**src/rtl/usb2_ep_in_queue_if.sv**
```systemverilog
// ---------------------------------------------------------------------------
// usb2_ep_in_queue_if
//   Handshake bundle for the IN-endpoint packet ring.
//   master : the endpoint-side agents (buffer RAM producer + packet layer).
//   slave  : the queue itself (usb2_ep_in_queue).
//   Producer side : buf_in_commit, buf_in_commit_len, buf_in_commit_ack,
//                   buf_in_ready, wr_slot
//   Consumer side : buf_out_hasdata, buf_out_len, rd_slot, pkt_start,
//                   pkt_acked, pkt_retry, toggle_reset, data_toggle
//   Status        : occupancy
//   Optional      : iso_mode, present only when USB2_EP_ISO_EN is defined.
// ---------------------------------------------------------------------------
interface usb2_ep_in_queue_if #(
  parameter int ADDR_W = 9,
  parameter int SLOT_W = 1
);
  logic              buf_in_commit;
  logic [ADDR_W:0]   buf_in_commit_len;
  logic              buf_in_commit_ack;
  logic              buf_in_ready;
  logic [SLOT_W-1:0] wr_slot;
  logic [SLOT_W-1:0] rd_slot;
  logic              buf_out_hasdata;
  logic [ADDR_W:0]   buf_out_len;
  logic              pkt_start;
  logic              pkt_acked;
  logic              pkt_retry;
  logic              toggle_reset;
  logic              data_toggle;
  logic [SLOT_W:0]   occupancy;
`ifdef USB2_EP_ISO_EN
  logic              iso_mode;
`endif

  modport master (
`ifdef USB2_EP_ISO_EN
    output iso_mode,
`endif
    output buf_in_commit, buf_in_commit_len, pkt_start, pkt_acked,
           pkt_retry, toggle_reset,
    input  buf_in_commit_ack, buf_in_ready, wr_slot, rd_slot,
           buf_out_hasdata, buf_out_len, data_toggle, occupancy
  );

  modport slave (
`ifdef USB2_EP_ISO_EN
    input  iso_mode,
`endif
    input  buf_in_commit, buf_in_commit_len, pkt_start, pkt_acked,
           pkt_retry, toggle_reset,
    output buf_in_commit_ack, buf_in_ready, wr_slot, rd_slot,
           buf_out_hasdata, buf_out_len, data_toggle, occupancy
  );
endinterface

```
**src/rtl/usb2_ep_in_queue.sv**
```systemverilog
// ---------------------------------------------------------------------------
// usb2_ep_in_queue
//   Ring of NUM_SLOTS packet slots for one USB2 IN endpoint (phy_clk domain).
//   The producer commits a filled slot with a four-phase commit/ack
//   handshake; the packet layer sends the head slot (pkt_start) and then
//   either frees it (pkt_acked) or keeps it for replay (pkt_retry).
//   DATA0/DATA1 toggle flips on every freed packet.
//
//   Ports:
//     phy_clk  : 60 MHz ULPI clock
//     reset_n  : asynchronous active-low reset; discards all slots
//     bus      : usb2_ep_in_queue_if.slave (producer + consumer handshakes)
//
//   Build option: USB2_EP_ISO_EN adds bus.iso_mode. With iso_mode=1 retries
//   are ignored, pkt_acked always frees the in-flight slot and the toggle
//   is held at DATA0.
// ---------------------------------------------------------------------------
module usb2_ep_in_queue #(
  parameter int ADDR_W    = 9,
  parameter int NUM_SLOTS = 2,
  parameter int SLOT_W    = 1
) (
  input  logic               phy_clk,
  input  logic               reset_n,
  usb2_ep_in_queue_if.slave  bus
);

  localparam logic [ADDR_W:0] MAX_LEN = {1'b1, {ADDR_W{1'b0}}};
  localparam logic [SLOT_W:0] FULL    = (SLOT_W+1)'(NUM_SLOTS);

  typedef enum logic { C_IDLE, C_ACK    } c_state_t;
  typedef enum logic { R_IDLE, R_FLIGHT } r_state_t;

  c_state_t          c_state;
  r_state_t          r_state;
  logic [SLOT_W-1:0] wr_ptr;
  logic [SLOT_W-1:0] rd_ptr;
  logic [SLOT_W:0]   count;
  logic [ADDR_W:0]   len_ram [NUM_SLOTS];
  logic              commit_ack_q;
  logic              ready_q;
  logic              toggle_q;

  logic              iso;
  logic              accept;
  logic              start;
  logic              retry_hit;
  logic              free_slot;
  logic              flight_end;
  logic [ADDR_W:0]   sat_len;
  logic [SLOT_W:0]   count_next;

`ifdef USB2_EP_ISO_EN
  assign iso = bus.iso_mode;
`else
  assign iso = 1'b0;
`endif

  // Lengths above one slot's capacity are clamped rather than wrapped.
  assign sat_len = (bus.buf_in_commit_len > MAX_LEN) ? MAX_LEN : bus.buf_in_commit_len;

  assign accept     = (c_state == C_IDLE) && bus.buf_in_commit && (count < FULL);
  assign start      = (r_state == R_IDLE) && bus.pkt_start && (count != '0);
  // Retry wins over a simultaneous ACK: replaying is always safe because
  // the host drops the duplicate by PID.
  assign retry_hit  = (r_state == R_FLIGHT) && bus.pkt_retry && !iso;
  assign free_slot  = (r_state == R_FLIGHT) && bus.pkt_acked && !retry_hit;
  assign flight_end = free_slot || retry_hit;

  always_comb begin
    count_next = count;
    if (accept && !free_slot)      count_next = count + 1'b1;
    else if (free_slot && !accept) count_next = count - 1'b1;
  end

  // NOTE: all state here uses non-blocking assignments so every register
  // samples the pre-edge values of its neighbours, whatever the statement order.
  always_ff @(posedge phy_clk or negedge reset_n) begin
    if (!reset_n) begin
      c_state      <= C_IDLE;
      r_state      <= R_IDLE;
      wr_ptr       <= '0;
      rd_ptr       <= '0;
      count        <= '0;
      commit_ack_q <= 1'b0;
      ready_q      <= 1'b0;
      toggle_q     <= 1'b0;
      // NOTE: the length table is reset so buf_out_len reads 0 out of reset;
      // it is only NUM_SLOTS words, so flops are the natural implementation.
      for (int i = 0; i < NUM_SLOTS; i++) len_ram[i] <= '0;
    end else begin
      count   <= count_next;
      ready_q <= (count_next != FULL);

      // Producer: one packet per four-phase commit cycle.
      unique case (c_state)
        C_IDLE: if (accept) begin
          len_ram[wr_ptr] <= sat_len;
          wr_ptr          <= wr_ptr + 1'b1;
          commit_ack_q    <= 1'b1;
          c_state         <= C_ACK;
        end
        C_ACK: if (!bus.buf_in_commit) begin
          commit_ack_q <= 1'b0;
          c_state      <= C_IDLE;
        end
      endcase

      // Consumer: head slot is either idle (offerable) or in flight.
      unique case (r_state)
        R_IDLE:   if (start) r_state <= R_FLIGHT;
        R_FLIGHT: if (flight_end) r_state <= R_IDLE;
      endcase

      if (free_slot) rd_ptr <= rd_ptr + 1'b1;

      if (bus.toggle_reset || iso) toggle_q <= 1'b0;
      else if (free_slot)          toggle_q <= ~toggle_q;
    end
  end

  assign bus.buf_in_commit_ack = commit_ack_q;
  assign bus.buf_in_ready      = ready_q;
  assign bus.wr_slot           = wr_ptr;
  assign bus.rd_slot           = rd_ptr;
  assign bus.occupancy         = count;
  assign bus.data_toggle       = toggle_q;
  assign bus.buf_out_hasdata   = (count != '0) && (r_state == R_IDLE);
  assign bus.buf_out_len       = len_ram[rd_ptr];

endmodule

```
**src/flat_wrapper.sv**
```systemverilog
// flat-port wrapper written by rule: the top's interface ports become plain ports
module usb2_ep_in_queue_flat 
#(
  parameter int ADDR_W    = 9,
  parameter int NUM_SLOTS = 2,
  parameter int SLOT_W    = 1
)
  (phy_clk, reset_n, bus_buf_in_commit, bus_buf_in_commit_len, bus_pkt_start, bus_pkt_acked, bus_pkt_retry, bus_toggle_reset, bus_buf_in_commit_ack, bus_buf_in_ready, bus_wr_slot, bus_rd_slot, bus_buf_out_hasdata, bus_buf_out_len, bus_data_toggle, bus_occupancy);
  usb2_ep_in_queue_if #(.ADDR_W(ADDR_W), .SLOT_W(SLOT_W)) bus_i ();
  input  logic phy_clk;
  input  logic reset_n;
  input wire logic [$bits(bus_i.buf_in_commit)-1:0] bus_buf_in_commit;
  input wire logic [$bits(bus_i.buf_in_commit_len)-1:0] bus_buf_in_commit_len;
  input wire logic [$bits(bus_i.pkt_start)-1:0] bus_pkt_start;
  input wire logic [$bits(bus_i.pkt_acked)-1:0] bus_pkt_acked;
  input wire logic [$bits(bus_i.pkt_retry)-1:0] bus_pkt_retry;
  input wire logic [$bits(bus_i.toggle_reset)-1:0] bus_toggle_reset;
  output wire logic [$bits(bus_i.buf_in_commit_ack)-1:0] bus_buf_in_commit_ack;
  output wire logic [$bits(bus_i.buf_in_ready)-1:0] bus_buf_in_ready;
  output wire logic [$bits(bus_i.wr_slot)-1:0] bus_wr_slot;
  output wire logic [$bits(bus_i.rd_slot)-1:0] bus_rd_slot;
  output wire logic [$bits(bus_i.buf_out_hasdata)-1:0] bus_buf_out_hasdata;
  output wire logic [$bits(bus_i.buf_out_len)-1:0] bus_buf_out_len;
  output wire logic [$bits(bus_i.data_toggle)-1:0] bus_data_toggle;
  output wire logic [$bits(bus_i.occupancy)-1:0] bus_occupancy;
  assign bus_i.buf_in_commit = bus_buf_in_commit;
  assign bus_i.buf_in_commit_len = bus_buf_in_commit_len;
  assign bus_i.pkt_start = bus_pkt_start;
  assign bus_i.pkt_acked = bus_pkt_acked;
  assign bus_i.pkt_retry = bus_pkt_retry;
  assign bus_i.toggle_reset = bus_toggle_reset;
  assign bus_buf_in_commit_ack = bus_i.buf_in_commit_ack;
  assign bus_buf_in_ready = bus_i.buf_in_ready;
  assign bus_wr_slot = bus_i.wr_slot;
  assign bus_rd_slot = bus_i.rd_slot;
  assign bus_buf_out_hasdata = bus_i.buf_out_hasdata;
  assign bus_buf_out_len = bus_i.buf_out_len;
  assign bus_data_toggle = bus_i.data_toggle;
  assign bus_occupancy = bus_i.occupancy;
  usb2_ep_in_queue #(.ADDR_W(ADDR_W), .NUM_SLOTS(NUM_SLOTS), .SLOT_W(SLOT_W)) u_core (.phy_clk(phy_clk), .reset_n(reset_n), .bus(bus_i));
endmodule
```
**config.mk**
```make
export PLATFORM = ihp-sg13g2
export DESIGN_NAME = usb2_ep_in_queue_flat
export DESIGN_NICKNAME = d
export VERILOG_FILES = /design/src/rtl/usb2_ep_in_queue_if.sv /design/src/rtl/usb2_ep_in_queue.sv /design/src/flat_wrapper.sv
export SDC_FILE = /design/constraint.sdc
export NUM_CORES = 1
export LEC_CHECK = 0
export BUFFER_PORTS_ARGS = -buffer_cell sg13g2_buf_4
export CORE_ASPECT_RATIO = 0.9
export CORE_UTILIZATION = 40
export CTS_BUF_LIST = sg13g2_buf_8
export DETAILED_ROUTE_END_ITERATION = 12
export PLACE_DENSITY = 0.6
export SYNTH_ARGS = -nofsm -noshare
export SYNTH_HDL_FRONTEND = slang
export SYNTH_SLANG_ARGS = --single-unit
```
**constraint.sdc**
```tcl
create_clock -name phy_clk -period 1.14 [get_ports phy_clk]
set_input_delay 0.114 -clock phy_clk [delete_from_list [all_inputs] [get_ports phy_clk]]
set_output_delay 0.114 -clock phy_clk [all_outputs]
set_load 0.01 [all_outputs]
```
**ihp-sg13g2_excerpts/config.mk**
```make
# Excerpt of ihp-sg13g2/config.mk
# A value set with ?= is a default, which the design's own settings replace.
export DONT_USE_CELLS += \
sg13g2_lgcp_1 \
sg13g2_sighold \
sg13g2_slgcp_1 \
sg13g2_dfrbp_2
export IO_PLACER_V ?= Metal2
export IO_PLACER_H ?= Metal3
export MIN_ROUTING_LAYER    ?= Metal2
export MAX_ROUTING_LAYER    ?= Metal5
```
**ihp-sg13g2_excerpts/tech.lef**
```lef
# Excerpt of ihp-sg13g2/lef/sg13g2_tech.lef
LAYER Metal1
  TYPE ROUTING ;
  DIRECTION HORIZONTAL ;
  PITCH 0.42 ;
  WIDTH 0.16 ;
END Metal1
LAYER Metal2
  TYPE ROUTING ;
  DIRECTION VERTICAL ;
  PITCH 0.48 ;
  WIDTH 0.20 ;
END Metal2
LAYER Metal3
  TYPE ROUTING ;
  DIRECTION HORIZONTAL ;
  PITCH 0.42 ;
  WIDTH 0.20 ;
END Metal3
LAYER Metal4
  TYPE ROUTING ;
  DIRECTION VERTICAL ;
  PITCH 0.48 ;
  WIDTH 0.20 ;
END Metal4
LAYER Metal5
  TYPE ROUTING ;
  DIRECTION HORIZONTAL ;
  PITCH 0.42 ;
  WIDTH 0.20 ;
END Metal5
# Excerpt of ihp-sg13g2/lef/sg13g2_stdcell.lef
SITE CoreSite
  CLASS CORE ;
  SIZE 0.48 BY 3.78 ;
END CoreSite
```
**ihp-sg13g2_excerpts/setRC.tcl**
```tcl
# Excerpt of ihp-sg13g2/setRC.tcl
# Resistance in kohm and capacitance in pF, per um of wire. Final timing uses extracted values instead.
set_layer_rc -layer Metal2 -resistance 2.53519E-03 -capacitance 1.69121E-04
set_layer_rc -layer Metal3 -resistance 1.54329E-03 -capacitance 1.82832E-04
set_layer_rc -layer Metal4 -resistance 6.31424E-04 -capacitance 1.66454E-04
set_layer_rc -layer Metal5 -resistance 6.84051E-04 -capacitance 8.57431E-05
set_wire_rc -signal -resistance 2.07259E-03 -capacitance 1.73072E-04
set_wire_rc -clock -resistance 2.48603E-03 -capacitance 1.44812E-04
```
**ihp-sg13g2_excerpts/cells.lib**
```liberty
/* Excerpt of the cell library that the flow read, with its values unchanged. It holds, for a
   selection of cell families, the type with the most instances after synthesis (run 1). It also
   covers part of the worst setup path after synthesis (run 1). Some of that path's arcs have their
   delay table, with only the index points near the path's slews and loads. Where several tables fit
   an arc's edges, the slowest sets its delay; tables that set no delay on this path are left out.
   Everything else is left out. */
/* ihp-sg13g2/lib/sg13g2_stdcell_typ_1p20V_25C.lib */
library (sg13g2_stdcell_typ_1p20V_25C) {
  delay_model : table_lookup;
  capacitive_load_unit (1,pf);
  leakage_power_unit : "1pW";
  time_unit : "1ns";
  voltage_unit : "1V";
  nom_temperature : 25;
  nom_voltage : 1.2;
  operating_conditions (sg13g2_stdcell_typ_1p20V_25C) {
    process : 1;
    temperature : 25;
    voltage : 1.2;
  }
  lu_table_template (TIMING_DELAY_7x7ds1) {
    variable_1 : input_net_transition;
    variable_2 : total_output_net_capacitance;
  }
  cell (sg13g2_dfrbpq_1) {
    area : 48.9888;
    cell_leakage_power : 510.516;
    pin (Q) {
      direction : "output";
      function : "IQ";
      timing () {
        related_pin : "CLK";
        timing_sense : non_unate;
        timing_type : rising_edge;
        cell_fall (TIMING_DELAY_7x7ds1) {
          index_1 ("0.0186, 0.0966");
          index_2 ("0.001, 0.0234");
          values ( \
            "0.154285, 0.209118", \
            "0.191894, 0.246853" \
          );
        }
      }
    }
    pin (CLK) {
      direction : "input";
      capacitance : 0.00276968;
      rise_capacitance : 0.00296935;
      fall_capacitance : 0.00253673;
    }
    pin (D) {
      direction : "input";
      capacitance : 0.00141962;
      rise_capacitance : 0.00140953;
      fall_capacitance : 0.00142972;
    }
    pin (RESET_B) {
      direction : "input";
      capacitance : 0.00508666;
      rise_capacitance : 0.00509659;
      fall_capacitance : 0.00507838;
    }
    ff (IQ,IQN) {
      clear : "RESET_B'";
      clocked_on : "CLK";
      next_state : "D";
    }
  }
  cell (sg13g2_mux2_1) {
    area : 18.144;
    cell_leakage_power : 246.339;
    pin (X) {
      direction : "output";
      function : "(!S*A0)+(S*A1)";
      timing () {
        related_pin : "S";
        timing_sense : negative_unate;
        timing_type : combinational;
        when : "(A0 * !A1)";
        cell_fall (TIMING_DELAY_7x7ds1) {
          index_1 ("0.0186, 0.0966");
          index_2 ("0.001, 0.0234");
          values ( \
            "0.138607, 0.204684", \
            "0.171992, 0.237997" \
          );
        }
      }
    }
    pin (A0) {
      direction : "input";
      capacitance : 0.00278055;
      rise_capacitance : 0.00282301;
      fall_capacitance : 0.00273808;
    }
    pin (A1) {
      direction : "input";
      capacitance : 0.00288461;
      rise_capacitance : 0.0029269;
      fall_capacitance : 0.00284232;
    }
    pin (S) {
      direction : "input";
      capacitance : 0.00505031;
      rise_capacitance : 0.00509659;
      fall_capacitance : 0.00500403;
    }
  }
  cell (sg13g2_nand2b_2) {
    area : 14.5152;
    pin (Y) {
      direction : "output";
      function : "!(!A_N*B)";
      timing () {
        related_pin : "A_N";
        timing_sense : positive_unate;
        timing_type : combinational;
        cell_fall (TIMING_DELAY_7x7ds1) {
          index_1 ("0.0186, 0.0966, 0.174");
          index_2 ("0.001, 0.0468, 0.078");
          values ( \
            "0.0842136, 0.188233, 0.254974", \
            "0.122387, 0.226631, 0.293458", \
            "0.148539, 0.254066, 0.320917" \
          );
        }
      }
    }
    pin (A_N) {
      direction : "input";
      capacitance : 0.00219968;
      rise_capacitance : 0.00223209;
      fall_capacitance : 0.00216728;
    }
    pin (B) {
      direction : "input";
      capacitance : 0.00561566;
      rise_capacitance : 0.00570838;
      fall_capacitance : 0.00552294;
    }
  }
  cell (sg13g2_nor2b_1) {
    area : 9.072;
    cell_leakage_power : 130.258;
    pin (Y) {
      direction : "output";
      function : "!(A+!B_N)";
    }
    pin (A) {
      direction : "input";
      capacitance : 0.00292348;
      rise_capacitance : 0.00299738;
      fall_capacitance : 0.00284958;
    }
    pin (B_N) {
      direction : "input";
      capacitance : 0.00226593;
      rise_capacitance : 0.00229613;
      fall_capacitance : 0.00223574;
    }
  }
  cell (sg13g2_nor3_2) {
    area : 16.3296;
    pin (Y) {
      direction : "output";
      function : "!(A+B+C)";
      timing () {
        related_pin : "C";
        timing_sense : negative_unate;
        timing_type : combinational;
        cell_rise (TIMING_DELAY_7x7ds1) {
          index_1 ("0.0186, 0.0966, 0.174");
          index_2 ("0.001, 0.0468");
          values ( \
            "0.0462979, 0.253526", \
            "0.0695274, 0.282839", \
            "0.0837911, 0.313448" \
          );
        }
      }
    }
    pin (A) {
      direction : "input";
      capacitance : 0.00575969;
      rise_capacitance : 0.00569391;
      fall_capacitance : 0.00582547;
    }
    pin (B) {
      direction : "input";
      capacitance : 0.0057518;
      rise_capacitance : 0.00575015;
      fall_capacitance : 0.00575344;
    }
    pin (C) {
      direction : "input";
      capacitance : 0.00557185;
      rise_capacitance : 0.00574315;
      fall_capacitance : 0.00540054;
    }
  }
}
```
The excerpt's cells in the synthesized netlist (run 1)
{ "synth_cells_by_type": {"columns": ["cell_type", "count", "area_um2"], "rows": [
  ["mux2_1", 30, 544.3],
  ["dfrbpq_1", 29, 1420.7],
  ["nor2b_1", 12, 108.9],
  ["nor3_2", 1, 16.3],
  ["nand2b_2", 1, 14.5],
  ["other types (22)", 35, 375.5],
  ["total", 108, 2480.2]
]} }

Worst setup path after synthesis (run 1), arc by arc
OpenSTA, ideal clock, no wires.
{ "synth_path_start": {"path_type": "register to register", "launch_clock_arrival_ns": 0.0000} }
{ "synth_path_arcs": {"columns": ["cell_type", "pins", "edge_in_out", "input_slew_ns", "load_cap_pF", "arc_delay_ns", "t_out_ns"], "rows": [
  ["dfrbpq_1", "CLK -> Q", "rise -> fall", 0.0000, 0.0184, 0.1880, 0.1880],
  ["nand2b_2", "A_N -> Y", "fall -> fall", 0.0645, 0.0114, 0.1303, 0.3182],
  ["nor3_2", "C -> Y", "fall -> rise", 0.0497, 0.0138, 0.1142, 0.4324],
  ["buf_8", "A -> X", "rise -> rise", 0.1260, 0.0481, 0.1219, 0.5544],
  ["mux2_1", "S -> X", "rise -> fall", 0.0415, 0.0014, 0.1497, 0.7040]
]} }
{ "synth_capture": {"t_arrival_ns": 0.7040, "t_required_ns": 1.0182, "setup_slack_ns": 0.3141} }

==> impl_metrics.env, run 1 <==
export IMPL_status="finished, final reports clean"
export IMPL_clk_latency_ps=160
export IMPL_crit_path_end_kind="output pin"
export IMPL_setup_violations=0
export IMPL_grt_busiest_layer="Metal2"
export IMPL_max_cap_viol_count=0
export IMPL_post_place_ws_ps=142.8
export IMPL_cts_setup_buffers=0
export IMPL_multi_input_area_um2=979.8
export IMPL_path_cells="buf_2 -> mux2_1 -> buf_4"
export IMPL_clk_pin_slew_worst_paths_ps=30
export IMPL_diodes=0
export IMPL_slew_headroom_pct=90.47
export IMPL_syn_cell_area_um2=2480
export IMPL_rrSetupSlack_ps=150
export IMPL_via_count=947
export IMPL_grt_pass1_vias=1110
export IMPL_setup_tns_ps=0
export IMPL_synth_seq_cells=29
export IMPL_synthDistinctLibCells=27
export IMPL_viasPerCell=5.882
export IMPL_grt_ovfl_total=0
export IMPL_die_x_um=118.0
export IMPL_cts_htree_levels=3
export IMPL_hold_viol_final=0
export IMPL_yosys_top_cells_count="mux2_1 (30), dfrbpq_1 (29), nor2b_1 (12)"
export IMPL_num_tap_cells=0
export IMPL_wl_metal3_um=2019
export IMPL_maxSlewViolCount=0
export IMPL_avgSynthCellArea_um2=22.97
export IMPL_die_h_um=109.7
export IMPL_port_buffers=34
export IMPL_metal2_usage_pct=11.74
export IMPL_grt_metal4_usage_pct=0
export IMPL_hpwl_um=3202
export IMPL_start_util_pct=41.83
export IMPL_std_cell_rows=19
export IMPL_grt_usage_pct=5.003
export IMPL_drc=0
export IMPL_cts_sinks=29
export IMPL_worstPathArrival_ps=880
export IMPL_numCtsBuffers=9
export IMPL_layout_min_cycle_time_ps=997.6
export IMPL_core_area_um2=5929
export IMPL_wire_per_inst_um=25.91
export IMPL_cts_repair_resized=0
export IMPL_syn_nets=125
export IMPL_fmax_mhz=1002
export IMPL_slowest_stage="dfrbpq_1"
export IMPL_p_per_area_nw_per_um2=1256
export IMPL_metal3_usage_pct=8.615
export IMPL_grt_pass1_wl_um=6976
export IMPL_synth_area_top_cells="dfrbpq_1 (57%), mux2_1 (22%), nor2b_1 (4.4%), buf_8 (1.9%), a21oi_1 (1.1%)"
export IMPL_yosys_area_top_type="dfrbpq_1"
export IMPL_total_power_mw=4.051
export IMPL_finalCritPeriodShare_pct=87.51
export IMPL_crit_type="flop to output pin"
export IMPL_critPathMaxStageDelay_ps=280
export IMPL_drt_iter0_drc=16
export IMPL_fin_nets=177
export IMPL_worstMarginPinSlew_ps=239.0
export IMPL_drt_total_wl_um=4171
export IMPL_synthFlopType="dfrbpq_1"
export IMPL_postSynthCellCount=108
export IMPL_clockBufferDepth=2
export IMPL_first_pass_iters=4
export IMPL_start_kind="flop"
export IMPL_dpl_cell_area_um2=2996
export IMPL_cts_tree="built"
export IMPL_rsz0062_at_grt="false"
export IMPL_drv_fanout=0
export IMPL_grt_max_degree=9
export IMPL_dieArea_um2=12950
export IMPL_worst_ep_required_time_ps=1030
export IMPL_nFillCells=324
export IMPL_vdd_drop_max_mv=6.279
export IMPL_yosysMostFrequentCell="mux2_1"
export IMPL_worst_slack_ps=142.4
export IMPL_synth_top_area_share_pct=57.28
export IMPL_seqCellArea_um2=1421
export IMPL_clock_skew_ps=2.830
export IMPL_ios=35
export IMPL_yosysWarnings=1
export IMPL_seq_area_frac_synth_pct=57.28
export IMPL_drt_metal2_wl_um=2137
export IMPL_stdcell_area_um2=3224
export IMPL_holdBufCountCts=0
export IMPL_root_buffer="buf_8"
export IMPL_worstHoldPathType="input port to flop"
export IMPL_area_delta_synth_final_pct=29.99
export IMPL_drive_gt1_share_pct=30.43
export IMPL_crit_buf_inv=2
export IMPL_power_leakage_nw=193.3
export IMPL_crit_fanout=7
export IMPL_antenna_found_initial=0
export IMPL_critPathTopFamily="flip-flops"
export IMPL_wl_metal4_um=15
export IMPL_antenna_left=0
export IMPL_routabilityCongestion=0.5024
-- where the power goes --
group | switching (mW) | internal [mW]
logic | 0.343 | 0.700
registers | 0.189 | 1.94
clock network | 0.297 | 0.585
total | 0.828 | 3.22
-- state kept, by name (all words and copies together), names as in the netlist --
signal / cells
u_core.r_state: 1
u_core.len_ram: 20
u_core.c_state: 1
u_core.bus.buf_in_commit_ack: 1
u_core.bus.rd_slot: 1
u_core.bus.buf_in_ready: 1
u_core.bus.wr_slot: 1
u_core.bus.data_toggle: 1
u_core.bus.occupancy: 2
-- cell type report --
cell class | instances | area share, %
flip-flops and latches | 29 | 44.06
multi-input cells | 72 | 30.39
repair buffers | 45 | 17.90
clock buffers | 9 | 6.584
inverters | 3 | 0.5627
clock inverters | 3 | 0.5065
-- worst paths after layout --
check                                                  start                           end  depth (start not counted)
worst max register to register                u_core.c_state            u_core.len_ram[17]                          4
worst min-delay path                        bus_toggle_reset        u_core.bus.data_toggle                          2
min in group asynchronous                            reset_n            u_core.len_ram[12]                          1
max in group asynchronous                            reset_n            u_core.len_ram[17]                          2
worst min register to register  u_core.bus.buf_in_commit_ack  u_core.bus.buf_in_commit_ack                          2
worst max-delay path                      u_core.bus.rd_slot            bus_buf_out_len[9]                          3
-- cell usage in the layout, fill, tap and decap left out --
cell,Yosys,routed
a21o_1,1,1
mux2_1,30,30
a221oi_1,1,1
nor3_1,1,1
inv_1,2,5
xnor2_1,1,1
nor3_2,1,1
and3_1,1,1
nor4_1,1,1
or3_1,1,1
nand2b_1,2,2
buf_2,0,2
nand2b_2,1,1
a21oi_1,3,3
nor2b_2,1,1
o21ai_1,3,3
inv_2,1,1
nor2_1,3,3
nand3b_1,2,2
dfrbpq_1,29,29
buf_1,2,9
xor2_1,1,1
a22oi_1,2,2
nand2_1,1,1
buf_8,2,9
and2_1,2,2
nor2b_1,12,12
and4_1,1,1
buf_4,0,34
-- metal layers --
| layer | up-vias | part of all wire, % |
|---|---|---|
| Metal5 | - | 0 |
| Metal4 | 0 | 0.36 |
| Metal3 | 6 | 48 |
| Metal2 | 434 | 51 |
| Metal1 | 507 | - |
-- logic make-up (layout without fill, tap and decap cells) --
family,count (synthesis),after routing,share of synthesized area (%)
multiplexers,30,30,21.95
AND/OR/NAND/NOR,30,30,12.22
flip-flops,29,29,57.28
XOR/XNOR,2,2,1.170
AO/OA/AOI/OAI,10,10,4.167
buffers and inverters,7,60,3.219
-- metrics by stage --
step / utilization, % / instances / hold WS (ps)
5_1_grt: 54.38 / 161 / 69.03
3_5_place_dp: 50.52 / 149 / 245.9
6_report: 54.38 / 161 / 75.92
3_3_place_gp: 50.52 / 149 / 243.6
2_1_floorplan: - / 108 / 169.9
4_1_cts: 54.38 / 161 / 69.74
-- worst reg2reg max path, delay by kind of cell (launching register included) --
kind | cells | stage delay, ps
DFF | 1 | 210
and+or+nand+nor | 2 | 240
buffers and inverters | 1 | 210
muxes | 1 | 210
Note: power is estimated with default switching activity, not from simulation.
==> run 2: changes to the inputs <==
--- a/config.mk
+++ b/config.mk
@@ -8,7 +8,6 @@
 export BUFFER_PORTS_ARGS = -buffer_cell sg13g2_buf_4
 export CORE_ASPECT_RATIO = 0.9
 export CORE_UTILIZATION = 40
-export CTS_BUF_LIST = sg13g2_buf_8
 export DETAILED_ROUTE_END_ITERATION = 12
 export PLACE_DENSITY = 0.6
 export SYNTH_ARGS = -nofsm -noshare
==> run 2 against run 1 <==
Effect of this change:
- hold slack got worse by 56 ps
- flip-flop and latch count did not move
- power fell by 8.3%
- clock power fell by 38%
- sequential power barely moved
- critical path depth rose by 1
- final cell count did not move
- critical path type is now flop to flop
- critical endpoint is now u_core.len_ram[17]
- largest power group unchanged
==> impl_metrics.env, run 2 (synthesis results as in run 1) <==
export IMPL_status="finished, final reports clean"
export IMPL_numCtsBuffers=9
export IMPL_port_buffers=34
export IMPL_total_power_mw=3.714
export IMPL_cts_htree_levels=3
export IMPL_drt_iter0_drc=18
export IMPL_setup_tns_ps=0
export IMPL_rrSetupSlack_ps=140
export IMPL_drt_total_wl_um=4192
export IMPL_reg2reg_from="u_core.c_state"
export IMPL_ios=35
export IMPL_p_per_area_nw_per_um2=1181
export IMPL_rsz0062_at_grt="false"
export IMPL_hp_start="bus_toggle_reset"
export IMPL_cp_depth=4
export IMPL_first_pass_iters=4
export IMPL_antenna_left=0
export IMPL_clockBufferDepth=2
export IMPL_largest_reg_flops=20
export IMPL_core_area_um2=5929
export IMPL_rr_endpoint="u_core.len_ram[17]"
export IMPL_die_h_um=109.7
export IMPL_hpwl_um=3202
export IMPL_grt_max_degree=9
export IMPL_clk_pin_slew_worst_paths_ps=40
export IMPL_start_kind="flop"
export IMPL_crit_end="u_core.len_ram[17]"
export IMPL_cts_repair_resized=0
export IMPL_wire_per_inst_um=26.04
export IMPL_startpoint="u_core.c_state"
export IMPL_p_switching_uw=780.9
export IMPL_grt_pass1_vias=1104
export IMPL_area_delta_synth_final_pct=26.77
export IMPL_clk_latency_ps=220
export IMPL_worstMarginPinSlew_ps=238.9
export IMPL_clock_skew_ps=4.846
export IMPL_hold_depth=2
export IMPL_setup_violations=0
export IMPL_via_count=964
export IMPL_slowest_stage="dfrbpq_1"
export IMPL_vdd_drop_max_mv=5.172
export IMPL_cts_sinks=29
export IMPL_die_x_um=118.0
export IMPL_fmax_mhz=1004
export IMPL_critPathMaxStageDelay_ps=220
export IMPL_viasPerCell=5.988
export IMPL_crit_fanout=6
export IMPL_grt_ovfl_total=0
export IMPL_finalHoldWorstSlack_ps=20.41
export IMPL_worstHoldPathType="input port to flop"
export IMPL_start_util_pct=41.83
export IMPL_root_buffer="buf_4"
export IMPL_fin_nets=177
export IMPL_path_cells="nand2b_2 -> nor3_2 -> buf_1 -> mux2_1"
export IMPL_layout_cells_most_common_list="buf_4 (43), mux2_1 (30), dfrbpq_1 (28), nor2b_1 (12), buf_1 (9)"
export IMPL_p_int_mw=2.933
export IMPL_drive_gt1_share_pct=31.06
export IMPL_max_cap_viol_count=0
export IMPL_comb_power_share_pct=28.1
export IMPL_antenna_found_initial=0
export IMPL_finalCritPeriodShare_pct=87.36
export IMPL_p_clk_share_pct=14.7
export IMPL_rr_worst_depth=4
export IMPL_crit_path_end_kind="flop"
export IMPL_routabilityCongestion=0.5024
export IMPL_num_tap_cells=0
export IMPL_worstPathArrival_ps=1090
export IMPL_critPathTopFamily="simple AND/OR/NAND/NOR gates"
export IMPL_slew_headroom_pct=90.47
export IMPL_cts_tree="built"
export IMPL_grt_pass1_wl_um=6955
export IMPL_drc=0
export IMPL_power_leakage_nw=194.6
export IMPL_grt_usage_pct=5.019
export IMPL_diodes=0
export IMPL_std_cell_rows=19
export IMPL_maxSlewViolCount=0
export IMPL_crit_type="flop to flop"
export IMPL_swShare_pct=21.03
export IMPL_dieArea_um2=12950
export IMPL_crit_buf_inv=1
export IMPL_layout_commonest_cell="buf_4"
export IMPL_cts_setup_buffers=0
export IMPL_holdBufCountCts=0
export IMPL_hold_viol_final=0
export IMPL_top_register="u_core.len_ram"
export IMPL_seqPwrFrac_pct=57.3
export IMPL_worst_ep_required_time_ps=1240
export IMPL_drv_fanout=0
export IMPL_layout_min_cycle_time_ps=995.9
run 2: layout make-up:
type | count | area, um^2
clock buffer | 9 | 130.6
timing repair buffer | 45 | 577.0
inverter | 3 | 18.14
clock inverter | 3 | 16.33
fill | 330 | 2785
sequential | 29 | 1422
multi-input combinational | 72 | 979.8
run 2: worst min-delay path by stage:
stage                                        end  slack, ps
after floorplan           u_core.bus.data_toggle        170
after global placement    u_core.bus.data_toggle        240
after detailed placement  u_core.bus.data_toggle        250
after CTS                 u_core.bus.data_toggle         20
after global routing      u_core.bus.data_toggle        0.7
final                     u_core.bus.data_toggle         20
run 2: layer usage:
metal	vias up	wire length (um)	global-route usage, %
Metal5	-	0	0
Metal4	0	40	0
Metal3	8	2058	8.781
Metal2	449	2093	11.59
Metal1	507	-	-
run 2: power by group through the flow:
stage          sequential [mW]  clock [mW]  combinational [mW]
2_1_floorplan             2.09           0               0.589
3_3_place_gp              2.14           0                1.06
3_5_place_dp              2.15           0                1.06
4_1_cts                   2.13       0.556                1.07
5_1_grt                   2.17       0.596                1.14
6_report                  2.13       0.545                1.04
run 2: per-stage QoR:
stage	instances	utilization, %	instance area [um^2]	setup slack, ps
finish	161	53.03	3144	144.1
global route	161	53.03	3144	74.06
CTS	161	53.00	3143	49.10
detailed placement	149	50.52	2996	142.8
global placement	149	50.52	2996	162.6
floorplan	108	-	2480	314.1
==> run 3: changes to the inputs <==
--- a/config.mk
+++ b/config.mk
@@ -8,8 +8,11 @@
 export BUFFER_PORTS_ARGS = -buffer_cell sg13g2_buf_4
 export CORE_ASPECT_RATIO = 0.9
 export CORE_UTILIZATION = 40
+export CTS_BUF_LIST = sg13g2_buf_2 sg13g2_buf_4 sg13g2_buf_8
 export DETAILED_ROUTE_END_ITERATION = 12
 export PLACE_DENSITY = 0.6
+export SETUP_SLACK_MARGIN = 0.2
+export SLEW_MARGIN = 20
 export SYNTH_ARGS = -nofsm -noshare
 export SYNTH_HDL_FRONTEND = slang
 export SYNTH_SLANG_ARGS = --single-unit
==> run 3 against run 2 <==
Effect of this change:
- hold slack improved by 1.1 ps
- sequential share of layout area down 1.5 points
- global-route usage about the same
- sequential power is essentially flat
- clock power about the same
- register-to-register slack better by 90 ps
- final area is 3.8% higher
- power grew 2.0%
==> impl_metrics.env, run 3 (synthesis results as in run 1) <==
export IMPL_metal3_usage_pct=8.837
export IMPL_grt_metal4_usage_pct=0
export IMPL_status="finished, final reports clean"
export IMPL_layout_min_cycle_time_ps=908.5
export IMPL_worst_ep_required_time_ps=1240
export IMPL_post_place_ws_ps=142.8
export IMPL_first_pass_iters=4
export IMPL_antenna_found_initial=0
export IMPL_cts_sinks=29
export IMPL_port_buffers=34
export IMPL_post_place_cells=149
export IMPL_hpwl_um=3202
export IMPL_critPathTopFamily="simple AND/OR/NAND/NOR gates"
export IMPL_core_area_um2=5929
export IMPL_crit_fanout=6
export IMPL_layout_cells_most_common_list="buf_4 (47), mux2_1 (30), dfrbpq_1 (25), nor2b_1 (12), buf_1 (12)"
export IMPL_drt_total_wl_um=4254
export IMPL_clock_skew_ps=5.389
export IMPL_grt_usage_pct=5.003
export IMPL_p_int_mw=2.992
export IMPL_hold_viol_final=0
export IMPL_p_clk_share_pct=14.4
export IMPL_final_util_pct=55.05
export IMPL_die_h_um=109.7
export IMPL_finalNonFillerCells=168
export IMPL_nFillCells=320
export IMPL_hold_depth=2
export IMPL_drt_metal2_wl_um=2151
export IMPL_drt_iter0_drc=21
export IMPL_wl_metal3_um=2072
export IMPL_clk_pin_slew_worst_paths_ps=40
export IMPL_crit_type="flop to flop"
export IMPL_clockBufferDepth=2
export IMPL_crit_buf_inv=1
export IMPL_maxSlewViolCount=0
export IMPL_fmax_mhz=1101
export IMPL_seqPwrFrac_pct=55.9
export IMPL_worstHoldPathType="input port to flop"
export IMPL_swShare_pct=21.02
export IMPL_drv_fanout=0
export IMPL_setup_violations=0
export IMPL_vdd_drop_max_mv=5.151
export IMPL_comb_power_share_pct=29.7
export IMPL_routabilityCongestion=0.5024
export IMPL_numCtsBuffers=9
export IMPL_slew_headroom_pct=90.87
export IMPL_wire_per_inst_um=25.32
export IMPL_top_register="u_core.len_ram"
export IMPL_crit_path_end_kind="flop"
export IMPL_largest_reg_flops=20
export IMPL_power_leakage_nw=190.3
export IMPL_grt_pass1_vias=1117
export IMPL_area_delta_synth_final_pct=31.60
export IMPL_wl_metal4_um=30
export IMPL_metal2_usage_pct=11.45
export IMPL_drc=0
export IMPL_grt_busiest_layer="Metal2"
export IMPL_start_util_pct=41.83
export IMPL_layout_commonest_cell="buf_4"
export IMPL_dieArea_um2=12950
export IMPL_cp_depth=4
export IMPL_finalCritPeriodShare_pct=79.69
export IMPL_rr_worst_depth=4
export IMPL_diodes=0
export IMPL_setup_tns_ps=0
export IMPL_rsz0062_at_grt="true"
export IMPL_clk_latency_ps=220
export IMPL_total_power_mw=3.788
export IMPL_grt_ovfl_total=0
export IMPL_cts_htree_levels=3
export IMPL_via_count=983
export IMPL_max_cap_viol_count=0
export IMPL_fin_nets=184
export IMPL_worstPathArrival_ps=1010
export IMPL_slowest_stage="dfrbpq_2"
export IMPL_root_buffer="buf_4"
export IMPL_cts_tree="built"
export IMPL_ios=35
export IMPL_grt_pass1_wl_um=6955
export IMPL_std_cell_rows=19
export IMPL_p_switching_uw=796.2
export IMPL_start_kind="flop"
export IMPL_viasPerCell=5.851
export IMPL_num_tap_cells=0
export IMPL_p_per_area_nw_per_um2=1161
export IMPL_path_cells="nand2b_2 -> nor3_2 -> buf_8 -> mux2_1"
export IMPL_worst_slack_ps=231.5
export IMPL_critPathMaxStageDelay_ps=210
export IMPL_grt_max_degree=9
export IMPL_die_x_um=118.0
export IMPL_worstMarginPinSlew_ps=228.9
export IMPL_drive_gt1_share_pct=34.52
export IMPL_antenna_left=0
## run 3: per-stage QoR
stage               hold slack [ps]  instance area (um^2)
CTS                           15.40                  3172
finish                        21.56                  3264
global route                -0.9275                  3264
floorplan                     169.9                  2480
global placement              243.6                  2996
detailed placement            245.9                  2996
## run 3: cell type report
type | count | area (um^2) | area share (%)
Multi-Input combinational cell | 72 | 985.2 | 30.18
Inverter | 3 | 18.14 | 0.5559
Timing Repair Buffer | 52 | 685.8 | 21.01
Clock inverter | 3 | 16.33 | 0.5003
Clock buffer | 9 | 130.6 | 4.002
Sequential cell | 29 | 1428 | 43.75
## run 3: worst paths after layout
check | from | to | slack (ps)
min | bus_toggle_reset | u_core.bus.data_toggle | 20
min reg2reg | u_core.bus.buf_in_commit_ack | u_core.bus.buf_in_commit_ack | 310
max | u_core.c_state | u_core.len_ram[17] | 230
min in group asynchronous | reset_n | u_core.len_ram[12] | 100
max in group asynchronous | reset_n | u_core.len_ram[10] | 740
max reg2reg | u_core.c_state | u_core.len_ram[17] | 230
## run 3: repair_timing
action                                 in CTS  in global routing
endpoints found under the hold margin       0                  0
hold buffers                                0                  0
setup buffers                               2                  5
setup endpoints to repair                  18                 26
resized for setup                           5                  9
pin swaps                                   0                  2
## run 3: metal layers
metal,part of all wire (%),up-vias
Metal5,0,-
Metal4,0.71,0
Metal3,49,11
Metal2,51,448
Metal1,-,524
## run 3: power by group through the flow
stage               clock [mW]  combinational, mW  sequential [mW]
finish                   0.545               1.13             2.12
global route             0.598               1.23             2.16
CTS                      0.556               1.12             2.12
detailed placement           0               1.06             2.15
global placement             0               1.06             2.14
floorplan                    0              0.589             2.09
